[config.mk]
export PLATFORM = ihp-sg13g2
export DESIGN_NAME = id_ex_stage
export DESIGN_NICKNAME = d
export VERILOG_FILES = /design/src/rtl/id_ex_stage.sv
export SDC_FILE = /design/constraint.sdc
export NUM_CORES = 1
export LEC_CHECK = 0
export BUFFER_PORTS_ARGS = -buffer_cell sg13g2_buf_2
export CAP_MARGIN = 10
export CORE_MARGIN = 17
export CORE_UTILIZATION = 40
export CTS_CLUSTER_SIZE = 8
export DETAILED_ROUTE_END_ITERATION = 8
export PLACE_DENSITY = 0.88
export SYNTH_ARGS = -nofsm -noshare
export SYNTH_HDL_FRONTEND = slang
export SYNTH_SLANG_ARGS = --single-unit
[constraint.sdc]
create_clock -name clk -period 1.99 [get_ports clk]
set_clock_uncertainty 0.15 [all_clocks]
set_input_delay 0.199 -clock clk [delete_from_list [all_inputs] [get_ports clk]]
set_output_delay 0.199 -clock clk [all_outputs]
set_load 0.02 [all_outputs]
[src/rtl/id_ex_stage.sv]
// id_ex_stage: decode stage with write-back bypass, load-use stall and ID/EX pipeline register
module id_ex_stage #(
  parameter bit BYPASS_EN = 1'b1
) (
  input  logic        clk,
  input  logic        rst,
  input  logic        if_id_valid,
  input  logic [31:0] if_id_instr,
  input  logic [31:0] if_id_pc4,
  output logic [4:0]  rf_ra1,
  output logic [4:0]  rf_ra2,
  input  logic [31:0] rf_rd1,
  input  logic [31:0] rf_rd2,
  input  logic        wb_RegWrite,
  input  logic [4:0]  wb_writeReg,
  input  logic [31:0] wb_writeData,
  input  logic        ex_flush,
  output logic        stall,
  output logic        id_ex_valid,
  output logic [31:0] id_ex_rd1,
  output logic [31:0] id_ex_rd2,
  output logic [31:0] id_ex_imm,
  output logic [31:0] id_ex_pc4,
  output logic [4:0]  id_ex_rs,
  output logic [4:0]  id_ex_rt,
  output logic [4:0]  id_ex_rd,
  output logic        id_ex_RegWrite,
  output logic        id_ex_MemRead,
  output logic        id_ex_MemWrite,
  output logic        id_ex_ALUSrc,
  output logic        id_ex_RegDst,
  output logic        id_ex_Branch,
  output logic [1:0]  id_ex_ALUOp,
  output logic [5:0]  id_ex_funct
);
  logic [5:0]  op;
  logic [31:0] op1, op2;
  logic        r_t, lw_t, sw_t, beq_t, addi_t, uses_rt, bubble;
  assign op      = if_id_instr[31:26];
  assign rf_ra1  = if_id_instr[25:21];
  assign rf_ra2  = if_id_instr[20:16];
  assign r_t     = op == 6'h00;
  assign lw_t    = op == 6'h23;
  assign sw_t    = op == 6'h2B;
  assign beq_t   = op == 6'h04;
  assign addi_t  = op == 6'h08;
  assign uses_rt = r_t || sw_t || beq_t;
  // r0 is hardwired to zero, so it also blocks a bypass of a write aimed at r0
  assign op1 = rf_ra1 == 5'd0 ? 32'd0 :
               (BYPASS_EN && wb_RegWrite && wb_writeReg == rf_ra1) ? wb_writeData : rf_rd1;
  assign op2 = rf_ra2 == 5'd0 ? 32'd0 :
               (BYPASS_EN && wb_RegWrite && wb_writeReg == rf_ra2) ? wb_writeData : rf_rd2;
  // a flush kills the decode instruction anyway, so it masks the stall
  assign stall = !rst && !ex_flush && if_id_valid && id_ex_valid && id_ex_MemRead &&
                 id_ex_rt != 5'd0 && (id_ex_rt == rf_ra1 || (uses_rt && id_ex_rt == rf_ra2));
  assign bubble = ex_flush || stall || !if_id_valid;
  always_ff @(posedge clk or posedge rst) begin
    if (rst) begin
      id_ex_valid    <= 1'b0;
      id_ex_RegWrite <= 1'b0;
      id_ex_MemRead  <= 1'b0;
      id_ex_MemWrite <= 1'b0;
      id_ex_ALUSrc   <= 1'b0;
      id_ex_RegDst   <= 1'b0;
      id_ex_Branch   <= 1'b0;
      id_ex_ALUOp    <= 2'b00;
      id_ex_rd1      <= '0;
      id_ex_rd2      <= '0;
      id_ex_imm      <= '0;
      id_ex_pc4      <= '0;
      id_ex_rs       <= '0;
      id_ex_rt       <= '0;
      id_ex_rd       <= '0;
      id_ex_funct    <= '0;
    end else begin
      id_ex_valid    <= !bubble;
      id_ex_RegWrite <= !bubble && (r_t || lw_t || addi_t);
      id_ex_MemRead  <= !bubble && lw_t;
      id_ex_MemWrite <= !bubble && sw_t;
      id_ex_ALUSrc   <= !bubble && (lw_t || sw_t || addi_t);
      id_ex_RegDst   <= !bubble && r_t;
      id_ex_Branch   <= !bubble && beq_t;
      id_ex_ALUOp    <= bubble ? 2'b00 : {r_t, beq_t};
      id_ex_rd1      <= op1;
      id_ex_rd2      <= op2;
      id_ex_imm      <= {{16{if_id_instr[15]}}, if_id_instr[15:0]};
      id_ex_pc4      <= if_id_pc4;
      id_ex_rs       <= rf_ra1;
      id_ex_rt       <= rf_ra2;
      id_ex_rd       <= if_id_instr[15:11];
      id_ex_funct    <= if_id_instr[5:0];
    end
  end
endmodule

Word level (Yosys, flattened, before mapping)
Cells that the tools add are included.

storage, ports and cells
  bits in registers = 142
  input port bits = 170
  output and inout port bits = 169
  word-level logic and storage cells = 61

cells by class
  equal/unequal tests = 8
  muxes and demuxes = 5
  reductions and logical operators = 32

operators by type and width
  operator            number
  $mux 32             4
  $eq 5x5->1          4
  $logic_and 1x1->1   15
  $eq 6x6->1 const B  2
  $logic_not 5->1     2
  $logic_or 1x1->1    9
  $eq 6x3->1 const B  1
  $eq 6x4->1 const B  1
  $logic_not 6->1     1
  $reduce_bool 5->1   1
  $logic_not 1->1     4
  $mux 2              1

Longest topological paths before layout
Gate-level depths: netlist of run 1.

  depth after elaboration = 11
  mapped depth = 7
  depth with buffers taken out = 5

Least setup slack after synthesis of run 1
OpenSTA, ideal clock, no wires.

  path type = input -> output
  start point = input port rst
  end point = output port stall
  arrival time = 1.931 ns
  data required time = 1.641 ns
  setup slack = -0.290 ns
  stages = 5
  buffers on the path = 0
  path through = inv_2 -> nand4_1 -> nor4_2 -> a22oi_1 -> inv_1

between the ends
  longest elaborated chain between the ends = 7

ends and longest elaborated chain
  item                              line  RTL
  start, declared                   6     input logic rst,
  $logic_not 1->1 (no source line)  --
  $logic_and 1x1->1 (5 in series)   54    assign stall = !rst && !ex_flush && if_id_valid && id_ex_valid && id_ex_MemRead &&
  $logic_and 1x1->1                 55    id_ex_rt != 5'd0 && (id_ex_rt == rf_ra1 || (uses_rt && id_ex_rt == rf_ra2));
  end, declared                     18    output logic stall,

No other way between the ends.

Final worst setup path of run 1
  start point = input port if_id_instr[22]
  end point = register id_ex_rd1[4]

between the ends
  longest elaborated chain between the ends = 4
  elaborated cells between the ends (all ways) = 5
  classes of those cells = eq/ne (1); mux (2); reduce/logical (2)

ends and longest elaborated chain
  item                  line  RTL
  start, declared       8     input logic [31:0] if_id_instr,
  $eq 5x5->1            50    (BYPASS_EN && wb_RegWrite && wb_writeReg == rf_ra1) ? wb_writeData : rf_rd1;
  $logic_and 1x1->1     50
  $mux 32               50
  $mux 32 *             49    assign op1 = rf_ra1 == 5'd0 ? 32'd0 :
  named net op1[4]      37    logic [31:0] op1, op2;
  end signal, assigned  84    id_ex_rd1 <= op1;
  end, declared         20    output logic [31:0] id_ex_rd1,

The timed path passes the listed nets; every way through them passes the cells marked *.

==> qor.csv, run 1 <==
metric,value,unit
core_area,0.0224,mm²
switchingPower,1.39,mW
power_frac_clock,0.432,
min_path_cells,5,
r2r_start,id_ex_rt[1],
via_count,5542,
hpwlAfterDp,21300,µm
final_nets,1180,
area_delta_synth_final,78.1,%
max-cap-violations,0,
rr_endpoint,id_ex_ALUOp[1],
drc,0,
gr-total-overflow,0,
tap_cells,0,
p_seq_frac,0.465,
die_w,187,µm
min_period,1920,ps
ant_nets,0,
cp.arrival,2010,ps
initial_core_util,0.417,
leakage,570,nW
ys_ff_latch,129,
pwr-share-comb,0.103,
insertion_delay,370,ps
p_int,6.41,mW
min_period_over_period,0.965,
die_h,187,µm
port_buffers,338,
drv_fanout,1,
grt_pass1_vias,5553,
clk_pin_slew,20,ps
finalPower,7.80,mW
ys_types,24,
io_pins,339,
fmax,521,MHz
h-tree-depth,5,
worstSetupStartpointType,primary input,
violations,fanout limit,
wirelength,33900,µm
p_sw_frac,0.178,
cts_sinks,129,
whs_endpoint,id_ex_ALUSrc,
yosys_most_used_dff,dfrbpq_1,
drive_gt1_frac,0.404,
syn-cell-area,0.00935,mm²
design_area,0.0167,mm²
grt_pass1_wl,47000,µm
diodes,0,
finalSetupTns,0,ps
placed_cell_area,0.0122,mm²
setup_viol,0,
fillerInstances,807,
antenna_found_initial,0,
die_area,0.0349,mm²
cts-root-buf,buf_8,
cts-buffers-inserted,49,
hold_path.class,in -> reg,
grt_max_degree,17,
regArea,0.00632,mm²
cp_max_fo,8,
ir_drop,0.0115,V
syn_inst,445,
fin_cells,1009,
dp.cells,779,
multiInputGateArea,0.00236,mm²
rows,39,
p_per_area,468,mW/mm²
rr_worst_depth,6,
yosysWarnings,1,
clockBufferDepth,3,
ff2ff_setup_slack,300,ps
drt_iter0_markers,421,
gp_congestion,0.595,
finalHoldViolCount,0,
hp-start,if_id_instr[26],
yosysSeqAreaShare,0.676,
max_slew_margin,0.890,
slew_violations,0,
synth_fp_nets,615,
grt_util_all_layers,0.124,
worst-endpoint-required,2080,ps
wl_per_cell,33.6,µm
viasPerCell,5.49,
drt_first_pass_iters,4,
tightest_slew,277,ps
cts_tree,built,
cp-end-kind,register,
critical_path_class,in -> reg,
syn_avg_cell_area,21.0,µm²
outcome,finished with violations,
==> layout by cell type (no fill, tap or decap), drive strengths merged, types with 8 or more instances in the layout <==
cell type / n
a21oi: 65
nand2b: 66
buf: 444
nand2: 67
nor4: 8
xnor2: 10
dfrbpq: 129
dlygate4sd3: 178
xor2: 10
==> metrics by stage <==
step / hold slack [ps] / utilization / setup slack (ps)
after detailed placement: 140 / 0.544 / 339
after global routing: 13.4 / 0.742 / -6.66
final: 36.9 / 0.742 / 69.9
after global placement: 140 / 0.544 / 422
after CTS: -145 / 0.734 / 23.6
after floorplan: 81.2 / - / 266
==> flip-flops by register name (all words and copies together), names as in the netlist, 2 cells and up <==
| signal | count |
|---|---|
| id_ex_imm | 7 |
| id_ex_rd | 4 |
| id_ex_rt | 5 |
| id_ex_rd1 | 32 |
| id_ex_rs | 5 |
| id_ex_ALUOp | 2 |
| id_ex_rd2 | 32 |
| id_ex_pc4 | 32 |
| id_ex_funct | 5 |
==> worst max-delay path: stages <==
cell           delay (ps)
dlygate4sd3_1         370
buf_2                 100
xor2_1                110
nor4_1                190
and3_2                200
buf_2                 130
buf_2                 130
buf_1                  90
nand2_1                60
a21oi_1                70
dlygate4sd3_1         370
==> repair_timing <==
item                       in CTS  in global routing
setup buffers                   0                  2
gates resized for setup         0                  9
hold buffers                  168                 10
hold endpoints to repair      133                 12
setup endpoints to repair       0                 35
==> synthesized netlist by cell type, drive strengths merged (4+ instances only) <==
cell,n,area share
dfrbpq,129,0.68
nand2b,66,0.064
nor4,8,0.012
and2,4,0.0039
nor2b,4,0.0043
nor2,4,0.0031
xnor2,10,0.016
buf,59,0.070
xor2,10,0.016
nand2,67,0.052
a21oi,65,0.063
==> how the worst max path moves through the flow <==
stage,startpoint,end,slack (ps)
finish,if_id_instr[22],id_ex_rd1[4],70
global route,if_id_instr[19],id_ex_rd2[2],-7
CTS,if_id_instr[22],id_ex_rd1[29],20
detailed placement,if_id_instr[22],id_ex_rd1[19],340
global placement,if_id_instr[22],id_ex_rd1[10],420
floorplan,rst,stall,270
==> logic make-up (layout without fill, tap and decap cells) <==
| logic type | count (synthesis) | after routing | share of synthesized area |
|---|---|---|---|
| buffers and inverters | 62 | 626 | 0.0722 |
| AND/OR/NAND/NOR | 166 | 166 | 0.154 |
| AO/OA/AOI/OAI | 67 | 67 | 0.0652 |
| flip-flops | 129 | 129 | 0.676 |
| multiplexers | 1 | 1 | 0.00194 |
| XOR/XNOR | 20 | 20 | 0.0310 |
==> layout make-up <==
cell class | count | area share
inverter | 3 | 0.00131
clock inverter | 1 | 0.000327
timing repair buffer | 573 | 0.387
clock buffer | 49 | 0.0903
sequential | 129 | 0.379
multi-input combinational | 254 | 0.142
==> power by group through the flow <==
stage	combinational, mW	sequential, mW	clock [mW]
after global routing	0.844	3.63	3.51
after CTS	0.762	3.62	3.36
after floorplan	0.156	3.72	0
after detailed placement	0.543	3.64	0
final	0.801	3.62	3.37
after global placement	0.532	3.63	0
==> metal layers <==
metal	vias to the layer above	wire (µm)	part of all wire	GRT usage
Metal3	200	12900	0.38	0.163
Metal5	-	0	0	0
Metal1	2646	-	-	-
Metal4	0	1430	0.042	0.00886
Metal2	2696	19600	0.58	0.345
Power figures use the tool's default switching activity.
==> inputs of run 2 (changes only) <==
--- a/config.mk
+++ b/config.mk
@@ -5,13 +5,14 @@
 export SDC_FILE = /design/constraint.sdc
 export NUM_CORES = 1
 export LEC_CHECK = 0
+export ABC_AREA = 1
 export BUFFER_PORTS_ARGS = -buffer_cell sg13g2_buf_2
 export CAP_MARGIN = 10
 export CORE_MARGIN = 17
-export CORE_UTILIZATION = 40
+export CORE_UTILIZATION = 41
 export CTS_CLUSTER_SIZE = 8
 export DETAILED_ROUTE_END_ITERATION = 8
-export PLACE_DENSITY = 0.88
+export PLACE_DENSITY = 0.9
 export SYNTH_ARGS = -nofsm -noshare
 export SYNTH_HDL_FRONTEND = slang
 export SYNTH_SLANG_ARGS = --single-unit
==> run 2 against run 1 <==
The flow still finishes with violations (fanout limit). Total power rose by 0.68%. Worst setup slack lost 11 ps. Maximum frequency fell by 0.57%. Largest cell class unchanged.
==> qor.csv, run 2 <==
metric,value,unit,change
hpwlAfterDp,22000,µm,was 21300 µm
cts_tree,built,,unchanged
fmax,518,MHz,was 521 MHz
cts-root-buf,buf_8,,unchanged
gr-total-overflow,0,,unchanged
critPathSlowestCell,dlygate4sd3_1,,unchanged
finalHoldViolCount,0,,unchanged
diodes,0,,unchanged
max-cap-violations,0,,unchanged
synth_commonest_cells,"dfrbpq_1 (129), buf_1 (48), nor2_1 (48)",,"was dfrbpq_1 (129), nand2_1 (67), nand2b_1 (66)"
via_count,5759,,was 5542
antenna_found_initial,0,,unchanged
multiInputGateArea,0.00238,mm²,was 0.00236 mm²
hold_ws,5.66,ps,was 36.9 ps
finalPower,7.85,mW,was 7.80 mW
grt_pass1_vias,5700,,was 5553
drive_gt1_frac,0.451,,was 0.404
cpLargestDelayFamily,buffers and inverters,,unchanged
cp.arrival,2020,ps,was 2010 ps
setup_viol,0,,unchanged
syn_inst,465,,was 445
insertion_delay,360,ps,was 370 ps
syn-cell-area,0.00950,mm²,was 0.00935 mm²
leakage,543,nW,was 570 nW
grt_util_all_layers,0.125,,was 0.124
grt_max_degree,17,,unchanged
violations,fanout limit,,unchanged
synth_fp_nets,635,,was 615
grt_pass1_wl,47800,µm,was 47000 µm
yosysWarnings,1,,unchanged
ys_ff_latch,129,,unchanged
drc,0,,unchanged
die_area,0.0347,mm²,was 0.0349 mm²
fin_cells,1050,,was 1009
drt_iter0_markers,502,,was 421
critical_path_class,in -> reg,,unchanged
path_buf_inv,6,,unchanged
initial_core_util,0.425,,was 0.417
regArea,0.00632,mm²,unchanged
cts-buffers-inserted,49,,unchanged
worst-endpoint-required,2070,ps,was 2080 ps
h-tree-depth,5,,unchanged
gp_congestion,0.569,,was 0.595
slew_violations,0,,unchanged
clockBufferDepth,3,,unchanged
drv_fanout,1,,unchanged
tap_cells,0,,unchanged
tightest_slew,440,ps,was 277 ps
port_buffers,338,,unchanged
outcome,finished with violations,,unchanged
cp_max_fo,8,,unchanged
slowest_delay,410,ps,was 370 ps
placement.setup.worst_slack,403,ps,was 339 ps
final_nets,1221,,was 1180
synth.largest_area_cell,dfrbpq_1,,unchanged
fin_ws,58.8,ps,was 69.9 ps
max_slew_margin,0.825,,was 0.890
yosys.area.top_type_share,0.665,,was 0.676
die_w,186,µm,was 187 µm
worstSetupStartpointType,primary input,,unchanged
crit_chain,"dlygate4sd3_1, buf_2, inv_1, nor2_1, nor3_1, nand2b_2, buf_2, buf_1, o21ai_1, a21oi_1, dlygate4sd3_1",,"was dlygate4sd3_1, buf_2, xor2_1, nor4_1, and3_2, buf_2, buf_2, buf_1, nand2_1, a21oi_1, dlygate4sd3_1"
cp-end-kind,register,,unchanged
die_h,186,µm,was 187 µm
area_delta_synth_final,81.7,%,was 78.1%
ys_top_cells_by_area,"dfrbpq_1 (67%), nor3_2 (5.2%), buf_1 (3.7%)",,"was dfrbpq_1 (68%), nand2b_1 (6.4%), a21oi_1 (6.3%)"
ir_drop,0.0106,V,was 0.0115 V
min_period,1930,ps,was 1920 ps
mostFrequentLayoutCell,buf_2,,unchanged
core_area,0.0224,mm²,about the same
io_pins,339,,unchanged
p_per_area,455,mW/mm²,was 468 mW/mm²
clk_pin_slew,30,ps,was 20 ps
final_cell_mix,"buf_2 (352), dlygate4sd3_1 (197), dfrbpq_1 (129)",,"was buf_2 (349), dlygate4sd3_1 (178), dfrbpq_1 (129)"
dp.cells,797,,was 779
ant_nets,0,,unchanged
fillerInstances,778,,was 807
yosysSeqAreaShare,0.665,,was 0.676
reg.largest.list,"id_ex_pc4 (32), id_ex_rd1 (32), id_ex_rd2 (32)",,unchanged
drt_first_pass_iters,5,,was 4
min_period_over_period,0.970,,was 0.965
hold_path.class,in -> reg,,unchanged
cts_sinks,129,,unchanged
viasPerCell,5.48,,was 5.49
syn_avg_cell_area,20.4,µm²,was 21.0 µm²
yosys_most_used_dff,dfrbpq_1,,unchanged
rows,39,,unchanged
yosys.cell_count.top_type,dfrbpq_1,,unchanged
wirelength,34600,µm,was 33900 µm
ys_types,24,,unchanged
fin_util,0.772,,was 0.742
wl_per_cell,33.0,µm,was 33.6 µm
-- run 2: timing repair --
action | CTS | global route
hold endpoints to repair | 132 | 19
gates resized for setup | 0 | 7
endpoints found under the setup margin | 0 | 40
hold buffers | 170 | 27
setup buffers | 0 | 6
-- run 2: final timing paths --
check                                  to  cells past startpoint       startpoint  slack [ps]
max in group asynchronous   id_ex_rd1[20]                      6              rst         610
hold reg to reg            id_ex_ALUOp[1]                      5      id_ex_valid         390
setup / recovery            id_ex_rd1[17]                     11  if_id_instr[22]          60
setup reg to reg           id_ex_MemWrite                      9      id_ex_rt[4]         420
min in group asynchronous   id_ex_pc4[27]                      3              rst         320
hold / removal             id_ex_RegWrite                      5  if_id_instr[26]           6
-- run 2: tightest hold or removal path, stage by stage --
cell and delay, ps:
buf_2 60, nand2_1 40, nor2_1 60, nand3_1 60, a21oi_1 60
-- run 2: kinds of logic (layout without fill, tap and decap cells) --
group / after synthesis / count (layout) / share of synthesized area
xor gates and xnor gates: 14 / 14 / 0.0214
DFF: 129 / 129 / 0.665
AOI/OAI and AO/OA: 71 / 71 / 0.0690
and+or+nand+nor: 145 / 145 / 0.159
buffers and inverters: 106 / 691 / 0.0850
-- run 2: final cells by class --
type                    count  area share
repair buffers            594       0.393
flip-flops and latches    129       0.366
multi-input cells         230       0.138
clock buffers              49      0.0872
inverters                  47      0.0161
clock inverters             1    0.000315
-- run 2: per-layer routing --
| metal | part of all wire | wire length [µm] | global-route usage |
|---|---|---|---|
| Metal2 | 0.56 | 19400 | 0.344 |
| Metal3 | 0.38 | 13000 | 0.167 |
| Metal4 | 0.062 | 2140 | 0.00994 |
| Metal5 | 0 | 0 | 0 |
-- run 2: where the power goes --
group | switching (mW) | internal, mW
Combinational | 0.387 | 0.467
Sequential | 0.0373 | 3.59
Clock | 0.990 | 2.38
Total | 1.41 | 6.43
-- run 2: stage by stage --
stage               instance area [µm²]  TNS [ps]
global route                      17300     -51.3
finish                            17300         0
CTS                               16700         0
floorplan                          9500         0
global placement                  12500         0
detailed placement                12500         0
==> inputs of run 3 (changes only) <==
--- a/config.mk
+++ b/config.mk
@@ -9,10 +9,10 @@
 export BUFFER_PORTS_ARGS = -buffer_cell sg13g2_buf_2
 export CAP_MARGIN = 10
 export CORE_MARGIN = 17
-export CORE_UTILIZATION = 41
+export CORE_UTILIZATION = 49
 export CTS_CLUSTER_SIZE = 8
 export DETAILED_ROUTE_END_ITERATION = 8
-export PLACE_DENSITY = 0.9
+export PLACE_DENSITY = 0.95
 export SYNTH_ARGS = -nofsm -noshare
 export SYNTH_HDL_FRONTEND = slang
 export SYNTH_SLANG_ARGS = --single-unit
==> constraint.sdc (replaced) <==
create_clock -name clk -period 2.3 [get_ports clk]
set_clock_uncertainty 0.15 [all_clocks]
set_input_delay 0.23 -clock clk [delete_from_list [all_inputs] [get_ports clk]]
set_output_delay 0.23 -clock clk [all_outputs]
set_load 0.02 [all_outputs]
==> run 3 against run 2 <==
Clock-buffer cell count is the same. Design area decreased by 0.79%. Largest cell class unchanged. Combinational power shrank 9.7%. Sequential power fell by 13%. Non-clock buffer count down 7. The run ends with hold timing, fanout limit unresolved. Register-to-register slack gained 650 ps. Critical path type unchanged. Routed wire length grew 22%. Sequential share of layout area increased by 0.29 points. Worst hold slack got worse by 9.4 ps. Worst setup slack gained 5.0 ps. Clock power decreased by 11%.
==> qor.csv, run 3 (synthesis gave the netlist of run 2 again) <==
metric,value,unit,change
die_area,0.0300,mm²,was 0.0347 mm²
power_frac_clock,0.434,,was 0.429
cp-end-kind,register,,unchanged
die_w,173,µm,was 186 µm
critical_path_class,in -> reg,,unchanged
final_cell_mix,"buf_2 (339), dlygate4sd3_1 (193), dfrbpq_1 (129)",,"was buf_2 (352), dlygate4sd3_1 (197), dfrbpq_1 (129)"
antenna_found_initial,0,,unchanged
via_count,6524,,was 5759
path_buf_inv,6,,unchanged
core_area,0.0189,mm²,was 0.0224 mm²
p_per_area,404,mW/mm²,was 455 mW/mm²
worst-endpoint-required,2390,ps,was 2070 ps
cts_tree,built,,unchanged
cp.arrival,2330,ps,was 2020 ps
mostFrequentLayoutCell,buf_2,,unchanged
cts_sinks,129,,unchanged
wl_per_cell,40.6,µm,was 33.0 µm
drt_first_pass_iters,5,,unchanged
drc,0,,unchanged
min_path_cells,5,,unchanged
cpLargestDelayFamily,buffers and inverters,,unchanged
clk_pin_slew,30,ps,about the same
max_slew_margin,0.767,,was 0.825
finalSetupTns,0,ps,unchanged
setup_viol,0,,unchanged
whs_endpoint,id_ex_MemRead,,was id_ex_RegWrite
wirelength,42300,µm,was 34600 µm
design_area,0.0171,mm²,was 0.0173 mm²
viasPerCell,6.26,,was 5.48
pwr-share-comb,0.111,,was 0.109
rsz0062_at_grt,false,,
slowest_delay,440,ps,was 410 ps
cp_max_fo,8,,unchanged
min_period_over_period,0.972,,
area_delta_synth_final,80.3,%,was 81.7%
placed_cell_area,0.0124,mm²,was 0.0125 mm²
gp_congestion,0.600,,was 0.569
slew_violations,0,,unchanged
final_nets,1214,,was 1221
initial_core_util,0.503,,was 0.425
port_buffers,338,,unchanged
io_pins,339,,unchanged
tightest_slew,585,ps,was 440 ps
hpwlAfterDp,21400,µm,was 22000 µm
fin_cells,1043,,was 1050
p_seq_frac,0.455,,was 0.462
reg.largest.list,"id_ex_pc4 (32), id_ex_rd1 (32), id_ex_rd2 (32)",,unchanged
die_h,173,µm,was 186 µm
drive_gt1_frac,0.439,,was 0.451
worstSetupStartpointType,primary input,,unchanged
grt_pass1_vias,5941,,was 5700
p_int,5.56,mW,was 6.43 mW
ff2ff_setup_slack,1070,ps,was 420 ps
ant_nets,0,,unchanged
fin_util,0.907,,was 0.772
gr-total-overflow,0,,unchanged
clockBufferDepth,3,,unchanged
crit_chain,"dlygate4sd3_1, buf_2, xor2_1, nor4_2, nand2_2, buf_8, buf_1, buf_1, nor2_1, nor3_1, dlygate4sd3_1",,"was dlygate4sd3_1, buf_2, inv_1, nor2_1, nor3_1, nand2b_2, buf_2, buf_1, o21ai_1, a21oi_1, dlygate4sd3_1"
outcome,finished with violations,,unchanged
finalHoldViolCount,1,,was 0
insertion_delay,360,ps,about the same
h-tree-depth,5,,unchanged
fmax,447,MHz,
dp.cells,796,,was 797
placement.setup.worst_slack,619,ps,was 403 ps
grt_util_all_layers,0.172,,was 0.125
critPathSlowestCell,dlygate4sd3_1,,unchanged
p_sw_frac,0.195,,was 0.180
rr_endpoint,id_ex_RegWrite,,was id_ex_MemWrite
rows,36,,was 39
r2r_start,id_ex_rt[2],,was id_ex_rt[4]
max-cap-violations,0,,unchanged
hold_ws,-3.78,ps,was 5.66 ps
tap_cells,0,,unchanged
switchingPower,1.35,mW,was 1.41 mW
finalPower,6.92,mW,was 7.85 mW
hold_path.class,in -> reg,,unchanged
rr_worst_depth,8,,was 9
drt_iter0_markers,744,,was 502
grt_pass1_wl,55500,µm,was 47800 µm
leakage,343,nW,was 543 nW
ir_drop,0.00375,V,was 0.0106 V
drv_fanout,1,,unchanged
hp-start,if_id_instr[26],,unchanged
cts-buffers-inserted,49,,unchanged
min_period,2240,ps,
violations,"hold timing, fanout limit",,was fanout limit
cts-root-buf,buf_8,,unchanged
diodes,0,,unchanged
fin_ws,63.9,ps,was 58.8 ps
grt_max_degree,17,,unchanged
-- run 3: cell count changes in the layout (fill, tap and decap cells not counted) --
cell           delta
buf_1            +13
buf_2            -13
dlygate4sd3_1     -4
buf_4             -3
inv_2             +1
inv_4             -1
-- run 3: layer usage --
layer	track usage	routed length, µm
Metal5	0	10
Metal4	0.0412	5050
Metal3	0.205	14700
Metal2	0.482	22600
-- run 3: area by class of cell --
cell class | count | area (µm²)
clock buffers | 49 | 1500
clock inverters | 1 | 5.44
fillers | 435 | 1760
inverters | 47 | 274
multi-input cells | 230 | 2380
flip-flops and latches | 129 | 6320
repair buffers | 587 | 6640
-- run 3: power by group through the flow --
stage | clock [mW] | combinational [mW] | sequential (mW)
finish | 3.00 | 0.770 | 3.15
global route | 3.09 | 0.803 | 3.15
CTS | 2.90 | 0.683 | 3.13
floorplan | 0 | 0.139 | 3.23
global placement | 0 | 0.468 | 3.14
detailed placement | 0 | 0.482 | 3.15
-- run 3: worst max path at each step --
stage | start | end | slack [ps] | depth (start not counted)
final | if_id_instr[20] | id_ex_rd2[19] | 60 | 11
after global routing | if_id_instr[19] | id_ex_rd2[19] | 10 | 12
after CTS | if_id_instr[20] | id_ex_rd2[18] | 250 | 10
after detailed placement | if_id_instr[20] | id_ex_rd2[14] | 620 | 8
after global placement | if_id_instr[20] | id_ex_rd2[18] | 660 | 8
after floorplan | rst | stall | 210 | 5
-- run 3: repair_timing --
item / 4_1_cts / 5_1_grt
endpoints found under the setup margin: 0 / 2
gates resized for setup: 0 / 1
setup buffers: 0 / 4
hold buffers: 170 / 23
endpoints found under the hold margin: 129 / 14
-- run 3: worst register-to-register path: cells and delay by family, from the launching register on --
family                    cells  stage delay [ps]
and+or+nand+nor               6              440
AOI/OAI and AO/OA             1              120
DFF                           1              240
xor gates and xnor gates      1              130
